[src/rtl/inst_encoder_loader.sv]
// Packs decoded RV32I instruction fields into 32-bit words and streams them
// into consecutive instruction-memory addresses through the imem debug write port.
module inst_encoder_loader #(
  parameter int unsigned ADDR_W = 10,
  parameter int unsigned LEN_W  = 10
) (
  input  logic              clk,
  input  logic              rstn,
  input  logic              start,
  input  logic [ADDR_W-1:0] base_addr,
  input  logic [LEN_W-1:0]  len,
  input  logic              in_valid,
  output logic              in_ready,
  input  logic [3:0]        in_kind,
  input  logic [2:0]        in_funct3,
  input  logic              in_alt,
  input  logic [4:0]        in_rd,
  input  logic [4:0]        in_rs1,
  input  logic [4:0]        in_rs2,
  input  logic [31:0]       in_imm,
  output logic              imem_we,
  input  logic              imem_busy,
  output logic [ADDR_W-1:0] imem_addr,
  output logic [31:0]       imem_wdata,
  output logic              busy,
  output logic              done,
  output logic              err
);

  typedef enum logic [1:0] {
    IDLE,
    RUN,
    FIN
  } state_t;

  state_t            state_q, state_d;
  logic [LEN_W-1:0]  len_q, len_d;
  logic [LEN_W-1:0]  acc_q, acc_d;
  logic [LEN_W-1:0]  wr_q, wr_d;
  logic [ADDR_W-1:0] addr_q, addr_d;
  logic [31:0]       wdata_q, wdata_d;
  logic              we_q, we_d;
  logic              err_q, err_d;

  logic [31:0]       enc;
  logic              illegal;
  logic              ready;
  logic              accept;
  logic              complete;

  always_comb begin
    enc     = 32'h0000_0013;
    illegal = 1'b0;
    case (in_kind)
      4'd0: enc = {in_imm[11:0], in_rs1, in_funct3, in_rd, 7'b0000011};
      4'd1: enc = {in_imm[11:5], in_rs2, in_rs1, in_funct3, in_imm[4:0], 7'b0100011};
      4'd2: enc = {in_imm[12], in_imm[10:5], in_rs2, in_rs1, in_funct3,
                   in_imm[4:1], in_imm[11], 7'b1100011};
      4'd3: enc = {in_imm[20], in_imm[10:1], in_imm[11], in_imm[19:12], in_rd, 7'b1101111};
      4'd4: enc = {in_imm[11:0], in_rs1, 3'b000, in_rd, 7'b1100111};
      4'd5: enc = {in_imm[31:12], in_rd, 7'b0110111};
      4'd6: enc = {in_imm[31:12], in_rd, 7'b0010111};
      4'd7: enc = {1'b0, in_alt, 5'b0, in_rs2, in_rs1, in_funct3, in_rd, 7'b0110011};
      4'd8: begin
        // shift-immediates carry funct7 in the upper immediate bits
        if (in_funct3 == 3'b001 || in_funct3 == 3'b101) begin
          enc = {1'b0, in_alt, 5'b0, in_imm[4:0], in_rs1, in_funct3, in_rd, 7'b0010011};
        end else begin
          enc = {in_imm[11:0], in_rs1, in_funct3, in_rd, 7'b0010011};
        end
      end
      default: begin
        enc     = 32'h0000_0013;
        illegal = 1'b1;
      end
    endcase
  end

  assign ready    = (state_q == RUN) && (acc_q < len_q) && (!we_q || !imem_busy);
  assign accept   = in_valid && ready;
  assign complete = we_q && !imem_busy;

  always_comb begin
    state_d = state_q;
    len_d   = len_q;
    acc_d   = acc_q;
    wr_d    = wr_q;
    addr_d  = addr_q;
    wdata_d = wdata_q;
    we_d    = we_q;
    err_d   = err_q;
    case (state_q)
      IDLE: begin
        if (start) begin
          len_d   = len;
          acc_d   = '0;
          wr_d    = '0;
          addr_d  = base_addr & ~ADDR_W'(3);
          err_d   = 1'b0;
          state_d = (len == '0) ? FIN : RUN;
        end
      end
      RUN: begin
        if (accept) begin
          acc_d   = acc_q + 1'b1;
          wdata_d = enc;
          if (illegal) begin
            err_d = 1'b1;
          end
        end
        if (complete) begin
          wr_d   = wr_q + 1'b1;
          addr_d = addr_q + ADDR_W'(4);
        end
        // a new word may load in the same cycle the previous one retires
        we_d = accept || (we_q && imem_busy);
        if (complete && wr_d == len_q) begin
          state_d = FIN;
        end
      end
      FIN: begin
        state_d = IDLE;
      end
      default: begin
        state_d = IDLE;
      end
    endcase
  end

  always_ff @(posedge clk or negedge rstn) begin
    if (!rstn) begin
      state_q <= IDLE;
      len_q   <= '0;
      acc_q   <= '0;
      wr_q    <= '0;
      addr_q  <= '0;
      wdata_q <= '0;
      we_q    <= 1'b0;
      err_q   <= 1'b0;
    end else begin
      state_q <= state_d;
      len_q   <= len_d;
      acc_q   <= acc_d;
      wr_q    <= wr_d;
      addr_q  <= addr_d;
      wdata_q <= wdata_d;
      we_q    <= we_d;
      err_q   <= err_d;
    end
  end

  assign in_ready   = ready;
  assign imem_we    = we_q;
  assign imem_addr  = addr_q;
  assign imem_wdata = wdata_q;
  assign busy       = (state_q == RUN);
  assign done       = (state_q == FIN);
  assign err        = err_q;

endmodule

[config.mk]
export PLATFORM = ihp-sg13g2
export DESIGN_NAME = inst_encoder_loader
export DESIGN_NICKNAME = d
export VERILOG_FILES = /design/src/rtl/inst_encoder_loader.sv
export SDC_FILE = /design/constraint.sdc
export NUM_CORES = 1
export LEC_CHECK = 0
export BUFFER_PORTS_ARGS = -buffer_cell sg13g2_buf_2
export CORE_MARGIN = 20
export CORE_UTILIZATION = 52
export CTS_CLUSTER_SIZE = 8
export DETAILED_ROUTE_END_ITERATION = 6
export GPL_ROUTABILITY_DRIVEN = 0
export GPL_TIMING_DRIVEN = 0
export PLACE_DENSITY = 0.87
export SLEW_MARGIN = 5
export SYNTH_ARGS = -nofsm -noshare
export SYNTH_HDL_FRONTEND = slang
export SYNTH_SLANG_ARGS = --single-unit
export TNS_END_PERCENT = 5
[constraint.sdc]
create_clock -name clk -period 2 [get_ports clk]
set_input_delay 0.4 -clock clk [delete_from_list [all_inputs] [get_ports clk]]
set_output_delay 0.4 -clock clk [all_outputs]
set_load 0.02 [all_outputs]
==> flow_summary.ini, run 1 <==
[global_routing]
use_metal2 = 0.237
grtUsagemetal4 = 0.00226
grt_most_used_layer = Metal2
grt_pass1_wl_um = 28700
track_usage = 0.0958
metal3_usage = 0.154
grt_max_degree = 17
grt_pass1_vias = 4287
grt_antenna_before_repair = 0
overflow = 0

[synth]
synthFlopType = dfrbpq_1
synth_top_area_share = 0.462
synth_area_um2 = 7740
synth_seq_cells = 73
yosysTopAreaCell = dfrbpq_1
avgSynthCellArea_um2 = 15.8
yosys-top-cells-area = dfrbpq_1 46%, o21ai_1 8.2%, a22oi_1 5.0%
ys_types = 36
ys.warnings.count = 1
ys_seq_area_frac = 0.462
netlist_instances = 490

[cts]
hold_buffers = 0
cts_tree = built
cts.path.max_buffers = 2
clock_latency_ns = 0.33
path_clk_slew_ns = 0.03
root_buffer = buf_4
numCtsBuffers = 17
htree_levels = 4
cts.sinks = 73

[die]
die_x_um = 162
core_um2 = 14200
tapCellCount = 0
ios = 127
num_rows = 31
die_h_um = 162
start_util = 0.544
die_area_um2 = 26200

[timing]
fin_skew_ns = 0.00508
slew-limit-headroom = 0.856
layout_min_cycle_time_ns = 1.89
holdWs_ns = 0.246
drv_fanout = 1
worst_slew_pin_slew_ns = 0.362
maxSlewViolCount = 0
fmax_mhz = 529
setup_viol = 0
hold_viol_final = 0
layout_setup_ws_ns = 0.110
period_share = 0.945

[layout]
drive_gt1_frac = 0.254
area_growth_syn_to_layout_pct = 23.1
fin_nets = 745
final_util = 0.670
n_antenna_cell = 0
final_cell_mix = 136 x buf_2, 73 x dfrbpq_1, 70 x o21ai_1
layout.cells.most_common = buf_2

[worst_setup_path]
reg2reg_to = acc_q[1]$_DFFE_PN0P_
critical_path_class = flop to output pin
critPathCaptureType = output pin
critPathMaxFanout = 8
critPathArrivalTime_ns = 1.49
cp-start-kind = flop
required_ns = 1.60
reg2regPathDepth = 12
reg2reg_setup_slack_ns = 0.27
r2r_start = len_q[2]$_DFFE_PN0P_

[route]
wl_um = 18500
drtPass1Iterations = 4
antenna_left = 0
vias = 4341
drc = 0
routed_via_density = 6.48
wl_per_cell_um = 27.7
drt-initial-drc-count = 284

[outcome]
status = finished, violations left
violations = fanout limit

[placement]
hpwl_um = 15100
preCtsSetupSlack_ns = 0.191
port-buffer-count = 122

[min_path]
worstHoldStart = len[4]
min_to = len_q[4]$_DFFE_PN0P_
min_path_cells = 3
hold_class = primary input to flop

[run]
maxCapViolCount = 0

[power_and_ir_drop]
total_power_mw = 3.13
ir_drop_uv = 7300
power.density_nw_per_um2 = 328
p_leak_nw = 353
[state kept, by name (all words and copies together), names as in the netlist]
| signal | cells |
|---|---|
| err | 1 |
| state_q | 2 |
| wr_q | 10 |
| len_q | 10 |
| acc_q | 10 |
| imem_we | 1 |
| imem_wdata | 31 |
| imem_addr | 8 |
[logic make-up (layout without fill, tap and decap cells)]
| kind of cell | Yosys count | count (layout) | synth area share |
|---|---|---|---|
| mux | 20 | 20 | 0.0495 |
| compound gates | 143 | 143 | 0.180 |
| other cells | 1 | 2 | 0.000938 |
| xor+xnor | 21 | 21 | 0.0394 |
| simple gates | 170 | 170 | 0.199 |
| buf+inv | 62 | 241 | 0.0687 |
| flops | 73 | 73 | 0.462 |
[power breakdown]
group	switching, mW	internal (mW)
combinational	0.0957	0.0734
clock	0.400	0.613
sequential	0	1.94
total	0.496	2.63
[area by class of cell]
class                           count  area (µm²)
Buffer                             41         421
Clock buffer                       17         392
Clock inverter                      7        38.1
Fill cell                         701        4700
Inverter                           20         109
Multi-Input combinational cell    354        3630
Sequential cell                    73        3580
Tie cell                            2        14.5
Timing Repair Buffer              156        1360
[through the flow]
step           std cells  cell area, µm²  setup TNS [ns]
5_1_grt              670            9530        -0.00472
3_3_place_gp         613            8850               0
6_report             670            9530               0
4_1_cts              671            9530               0
2_1_floorplan        491            7750               0
3_5_place_dp         647            9100               0
[worst max-delay path by stage]
stage                          from                      to  slack (ns)  cells past startpoint
2_1_floorplan             imem_busy  state_q[0]$_DFFE_PN0P_        0.47                      8
6_report       len_q[2]$_DFFE_PN0P_                in_ready        0.11                      9
5_1_grt        len_q[2]$_DFFE_PN0P_                in_ready      -0.005                      9
3_5_place_dp              imem_busy  state_q[0]$_DFFE_PN0P_        0.19                      9
4_1_cts        len_q[2]$_DFFE_PN0P_                in_ready        0.01                      9
3_3_place_gp              imem_busy  state_q[0]$_DFFE_PN0P_        0.23                      9
[worst max-delay path, cell delays in order, from the launching register on]
cell and delay [ns]:
dfrbpq_1 0.18, buf_4 0.11, xor2_1 0.12, nor3_1 0.06, a221oi_1 0.15, nand3b_1 0.11
buf_2 0.08, buf_2 0.11, and3_1 0.13, buf_2 0.10
[repair_timing]
item                                    CTS  global route
gates resized for setup                   0             2
setup buffers                             0             0
hold endpoints to repair                  0             0
endpoints found under the setup margin    0             1
[synth_stat cells (2+ instances only)]
cell type,instances
a21o_1,5
nand3_1,20
dfrbpq_1,73
nor4_1,4
a21oi_1,29
inv_1,20
nand2b_1,12
nand4_1,3
nor4_2,3
buf_4,3
nand3b_1,5
o21ai_1,70
nor2b_1,15
nand2_1,48
nor3_1,11
nor2_2,3
xnor2_1,11
mux2_1,19
a22oi_1,36
or2_1,4
xor2_1,10
nor3_2,2
nor2_1,21
and3_1,5
buf_8,2
buf_1,22
buf_2,14
and2_1,10
a221oi_1,3
[metal layers]
layer | part of all wire | routed length, µm
Metal5 | 0.00076 | 14
Metal2 | 0.50 | 9220
Metal3 | 0.45 | 8310
Metal4 | 0.053 | 987
Note: power is estimated with default switching activity, not from simulation.
==> run 2, diff against run 1 <==
==> constraint.sdc (replaced) <==
create_clock -name clk -period 2 [get_ports clk]
set_input_delay 0.4 -clock clk [delete_from_list [all_inputs] [get_ports clk]]
set_output_delay 0.4 -clock clk [all_outputs]
set_load 0.01 [all_outputs]
==> run 2 against run 1 <==
Net effect: the flow still finishes with violations (fanout limit); cell count is 0.15% higher; register-to-register slack hardly changed; flip-flop and latch count stayed put; clock power hardly changed; via count is 0.55% lower; worst setup slack better by 0.015 ns; maximum frequency is 0.82% higher; critical endpoint unchanged.
==> flow_summary.ini, run 2 (synthesis results as in run 1) <==
[placement]
port-buffer-count = 122
hpwl_um = 15100
preCtsSetupSlack_ns = 0.191
dpl.cell_count = 647

[power_and_ir_drop]
ir_drop_uv = 7300
power.density_nw_per_um2 = 328
switchingPower_mw = 0.496
internal_power_mw = 2.63
comb_power_share = 0.054
p_leak_nw = 353
clkPwrFrac = 0.324
power_frac_seq = 0.622
switching_share = 0.159

[worst_setup_path]
cp_top_family = buffers and inverters
cp-start-kind = flop
critPathArrivalTime_ns = 1.47
cp_slowest_cell = dfrbpq_1
critical_path_class = flop to output pin
critPathMaxFanout = 8
cp_cell_sequence = buf_4, xor2_1, nor3_1, a221oi_1, nand3b_1, buf_2, buf_2, and3_1, buf_2
required_ns = 1.60
critPathCaptureType = output pin
cp.buffers_inverters = 4
crit_path_max_incr_delay_ns = 0.18
cpMostUsedCell = buf_2

[global_routing]
overflow = 0
grt_pass1_wl_um = 28700
grt_antenna_before_repair = 0
grt_max_degree = 17
track_usage = 0.0958
grt_pass1_vias = 4287

[route]
drc = 0
routed_via_density = 6.43
vias = 4317
drtPass1Iterations = 4
wl_um = 18500
drt-initial-drc-count = 274
antenna_left = 0
wl_per_cell_um = 27.5

[timing]
worst_slew_pin_slew_ns = 0.363
hold_viol_final = 0
drv_fanout = 1
layout_min_cycle_time_ns = 1.87
setup_viol = 0
slew-limit-headroom = 0.855
maxSlewViolCount = 0
fmax_mhz = 533
holdWs_ns = 0.245
period_share = 0.937
rsz0062_at_grt = false
layout_setup_ws_ns = 0.125
fin_skew_ns = 0.00507
setup-tns-final_ns = 0

[layout]
drive_gt1_frac = 0.253
layout.cells.most_common = buf_2
final_cell_mix = 136 x buf_2, 73 x dfrbpq_1, 70 x o21ai_1
fin_nets = 746
fillers = 702
final_util = 0.670
largest_reg_flops = 31
area_growth_syn_to_layout_pct = 23.2
n_antenna_cell = 0
final_cells = 671

[die]
core_um2 = 14200
die_x_um = 162
die_area_um2 = 26200
start_util = 0.544
tapCellCount = 0
die_h_um = 162
ios = 127
num_rows = 31

[cts]
cts.sinks = 73
root_buffer = buf_4
path_clk_slew_ns = 0.03
clock_latency_ns = 0.33
cts.path.max_buffers = 2
cts_resized = 0
hold_buffers = 0
numCtsBuffers = 17
postCtsSetupBuffers = 0
cts_tree = built
htree_levels = 4

[outcome]
violations = fanout limit
status = finished, violations left

[min_path]
hold_class = primary input to flop

[run]
maxCapViolCount = 0
## run 2: cell types whose count changed in the layout (fill, tap and decap cells not counted)
cell,previous run,this run
buf_1,54,55
## run 2: final timing paths
kind | from | to | slack [ns] | cells after the start
min | len[4] | len_q[4]$_DFFE_PN0P_ | 0.25 | 3
min reg2reg | imem_wdata[5]$_DFFE_PN0P_ | imem_wdata[5]$_DFFE_PN0P_ | 0.28 | 2
min in group asynchronous | rstn | imem_wdata[30]$_DFFE_PN0P_ | 0.57 | 3
max in group asynchronous | rstn | imem_wdata[18]$_DFFE_PN0P_ | 1.05 | 4
max | len_q[2]$_DFFE_PN0P_ | in_ready | 0.13 | 9
max reg2reg | len_q[2]$_DFFE_PN0P_ | acc_q[1]$_DFFE_PN0P_ | 0.28 | 12
## run 2: power groups by stage
| stage | sequential [mW] | combinational, mW | clock, mW |
|---|---|---|---|
| 3_3_place_gp | 1.96 | 0.150 | 0 |
| 4_1_cts | 1.94 | 0.165 | 1.03 |
| 6_report | 1.94 | 0.169 | 1.01 |
| 2_1_floorplan | 1.96 | 0.0636 | 0 |
| 3_5_place_dp | 1.96 | 0.165 | 0 |
| 5_1_grt | 1.94 | 0.183 | 1.09 |
## run 2: worst register-to-register path: stages, from the launching register on
cell,delay (ns)
dfrbpq_1,0.18
buf_4,0.11
xor2_1,0.12
nor3_1,0.06
a221oi_1,0.15
nand3b_1,0.11
buf_2,0.08
buf_2,0.11
and2_1,0.10
buf_2,0.10
buf_1,0.22
nand3b_1,0.15
a21oi_1,0.09
## run 2: through the flow
stage | total power [mW] | cell area, µm²
6_report | 3.13 | 9540
5_1_grt | 3.21 | 9540
4_1_cts | 3.14 | 9530
3_5_place_dp | 2.13 | 9100
3_3_place_gp | 2.11 | 8850
2_1_floorplan | 2.03 | 7750
## run 2: metal layers
layer / global-route usage / vias up / wire length, µm
Metal1: - / 2127 / -
Metal4: 0.00226 / 2 / 938
Metal5: 0 / - / 18
Metal3: 0.154 / 181 / 8280
Metal2: 0.237 / 2007 / 9250
## run 2: layout make-up
cell class / instances / area (µm²) / area share
multi-input cells: 354 / 3630 / 0.380
flip-flops and latches: 73 / 3580 / 0.375
repair buffers: 156 / 1360 / 0.142
plain buffers: 42 / 428 / 0.0449
clock buffers: 17 / 392 / 0.0411
inverters: 20 / 109 / 0.0114
clock inverters: 7 / 38.1 / 0.00399
tie cells: 2 / 14.5 / 0.00152
==> run 3, diff against run 2 <==
--- a/config.mk
+++ b/config.mk
@@ -11,7 +11,6 @@
 export CTS_CLUSTER_SIZE = 8
 export DETAILED_ROUTE_END_ITERATION = 6
 export GPL_ROUTABILITY_DRIVEN = 0
-export GPL_TIMING_DRIVEN = 0
 export PLACE_DENSITY = 0.87
 export SLEW_MARGIN = 5
 export SYNTH_ARGS = -nofsm -noshare
==> run 3 against run 2 <==
Net effect: the run still ends with fanout limit unresolved; utilization shrank 2.6 points; cell count shrank 5.2%; non-clock buffer count shrank 35; clock skew grew 0.0015 ns; routed wire length shrank 4.3%; hold slack gained 0.022 ns; via count shrank 4.5%; power shrank 0.53%; clock-buffer cell count is the same; highest routed layer unchanged.
==> flow_summary.ini, run 3 (synthesis results as in run 1) <==
[min_path]
hold_class = primary input to flop
worstHoldStart = len[4]

[timing]
fin_skew_ns = 0.00655
setup-tns-final_ns = 0
fmax_mhz = 529
holdWs_ns = 0.268
hold_viol_final = 0
setup_viol = 0
rsz0062_at_grt = false
drv_fanout = 1
layout_min_cycle_time_ns = 1.89
slew-limit-headroom = 0.853
period_share = 0.945
worst_slew_pin_slew_ns = 0.368
maxSlewViolCount = 0
layout_setup_ws_ns = 0.110

[die]
ios = 127
die_x_um = 162
num_rows = 31
die_h_um = 162
die_area_um2 = 26200
core_um2 = 14200
start_util = 0.544
tapCellCount = 0

[worst_setup_path]
critPathCaptureType = output pin
cp_slowest_cell = dfrbpq_1
cp-start-kind = flop
cp_cell_sequence = xor2_1, nor3_1, a221oi_1, nand3b_1, buf_1, and3_1, buf_2
cp.buffers_inverters = 2
r2r_start = len_q[8]$_DFFE_PN0P_
reg2reg_setup_slack_ns = 0.34
cp_top_family = simple AND/OR/NAND/NOR gates
required_ns = 1.60
critPathMaxFanout = 8
crit_path_max_incr_delay_ns = 0.27
critPathLaunch = len_q[2]$_DFFE_PN0P_
critical_path_class = flop to output pin
critPathArrivalTime_ns = 1.49

[layout]
largest_reg_flops = 31
final_cells = 636
final_cell_area_um2 = 9170
n_antenna_cell = 0
final_util = 0.645
fin_nets = 711
area_growth_syn_to_layout_pct = 18.5
final_cell_mix = 125 x buf_2, 73 x dfrbpq_1, 70 x o21ai_1
drive_gt1_frac = 0.241
layout.cells.most_common = buf_2

[route]
wl_per_cell_um = 27.8
drc = 0
routed_via_density = 6.48
vias = 4123
antenna_left = 0
drtPass1Iterations = 4
wl_um = 17700
drt-initial-drc-count = 205

[outcome]
violations = fanout limit
status = finished, violations left

[cts]
path_clk_slew_ns = 0.03
hold_buffers = 0
cts_tree = built
root_buffer = buf_4
cts.path.max_buffers = 2
cts_resized = 0
clock_latency_ns = 0.33
htree_levels = 4
cts.sinks = 73
numCtsBuffers = 17
postCtsSetupBuffers = 0

[power_and_ir_drop]
switchingPower_mw = 0.483
comb_power_share = 0.052
power.density_nw_per_um2 = 339
total_power_mw = 3.11
p_leak_nw = 375
switching_share = 0.155
power_frac_seq = 0.625
internal_power_mw = 2.63
ir_drop_uv = 3310
clkPwrFrac = 0.323

[run]
maxCapViolCount = 0

[global_routing]
grt_pass1_vias = 4166
grt_antenna_before_repair = 0
grt_max_degree = 17
overflow = 0
grt_pass1_wl_um = 27300
track_usage = 0.0913

[placement]
preCtsSetupSlack_ns = 0.282
port-buffer-count = 122
dpl.cell_count = 612
hpwl_um = 14200
post_dp_cell_area_um2 = 8740
-- run 3: changes by cell type in the layout (fill, tap and decap cells not counted) --
| cell | delta |
|---|---|
| buf_2 | -11 |
| buf_8 | -2 |
| buf_16 | -1 |
| buf_1 | -18 |
| buf_4 | -3 |
-- run 3: per-layer routing --
layer	wire length (µm)	share of wire	GRT usage
Metal2	8680	0.49	0.225
Metal3	8140	0.46	0.149
Metal4	855	0.048	0
Metal5	17	0.00096	0
-- run 3: cell type report --
cell class / count / area [µm²]
clock buffers: 17 / 392
multi-input cells: 354 / 3630
tie cells: 2 / 14.5
flip-flops and latches: 73 / 3580
inverters: 20 / 109
clock inverters: 7 / 38.1
fillers: 708 / 5060
repair buffers: 163 / 1420
-- run 3: final timing paths --
path                       cells past startpoint                          to
max reg2reg                                    9  imem_wdata[26]$_DFFE_PN0P_
min                                            3        len_q[4]$_DFFE_PN0P_
max                                            7                    in_ready
max in group asynchronous                      3         wr_q[1]$_DFFE_PN0P_
min reg2reg                                    2  imem_wdata[13]$_DFFE_PN0P_
min in group asynchronous                      1        acc_q[0]$_DFFE_PN0P_
-- run 3: worst min-delay path, cell delays in order --
cell,delay [ns]
buf_2,0.07
nand2_1,0.04
o21ai_1,0.04
-- run 3: power by group through the flow --
stage	sequential [mW]	combinational, mW	clock (mW)
finish	1.94	0.161	1.00
global route	1.94	0.174	1.08
CTS	1.94	0.159	1.02
detailed placement	1.96	0.158	0
global placement	1.96	0.153	0
floorplan	1.96	0.0636	0
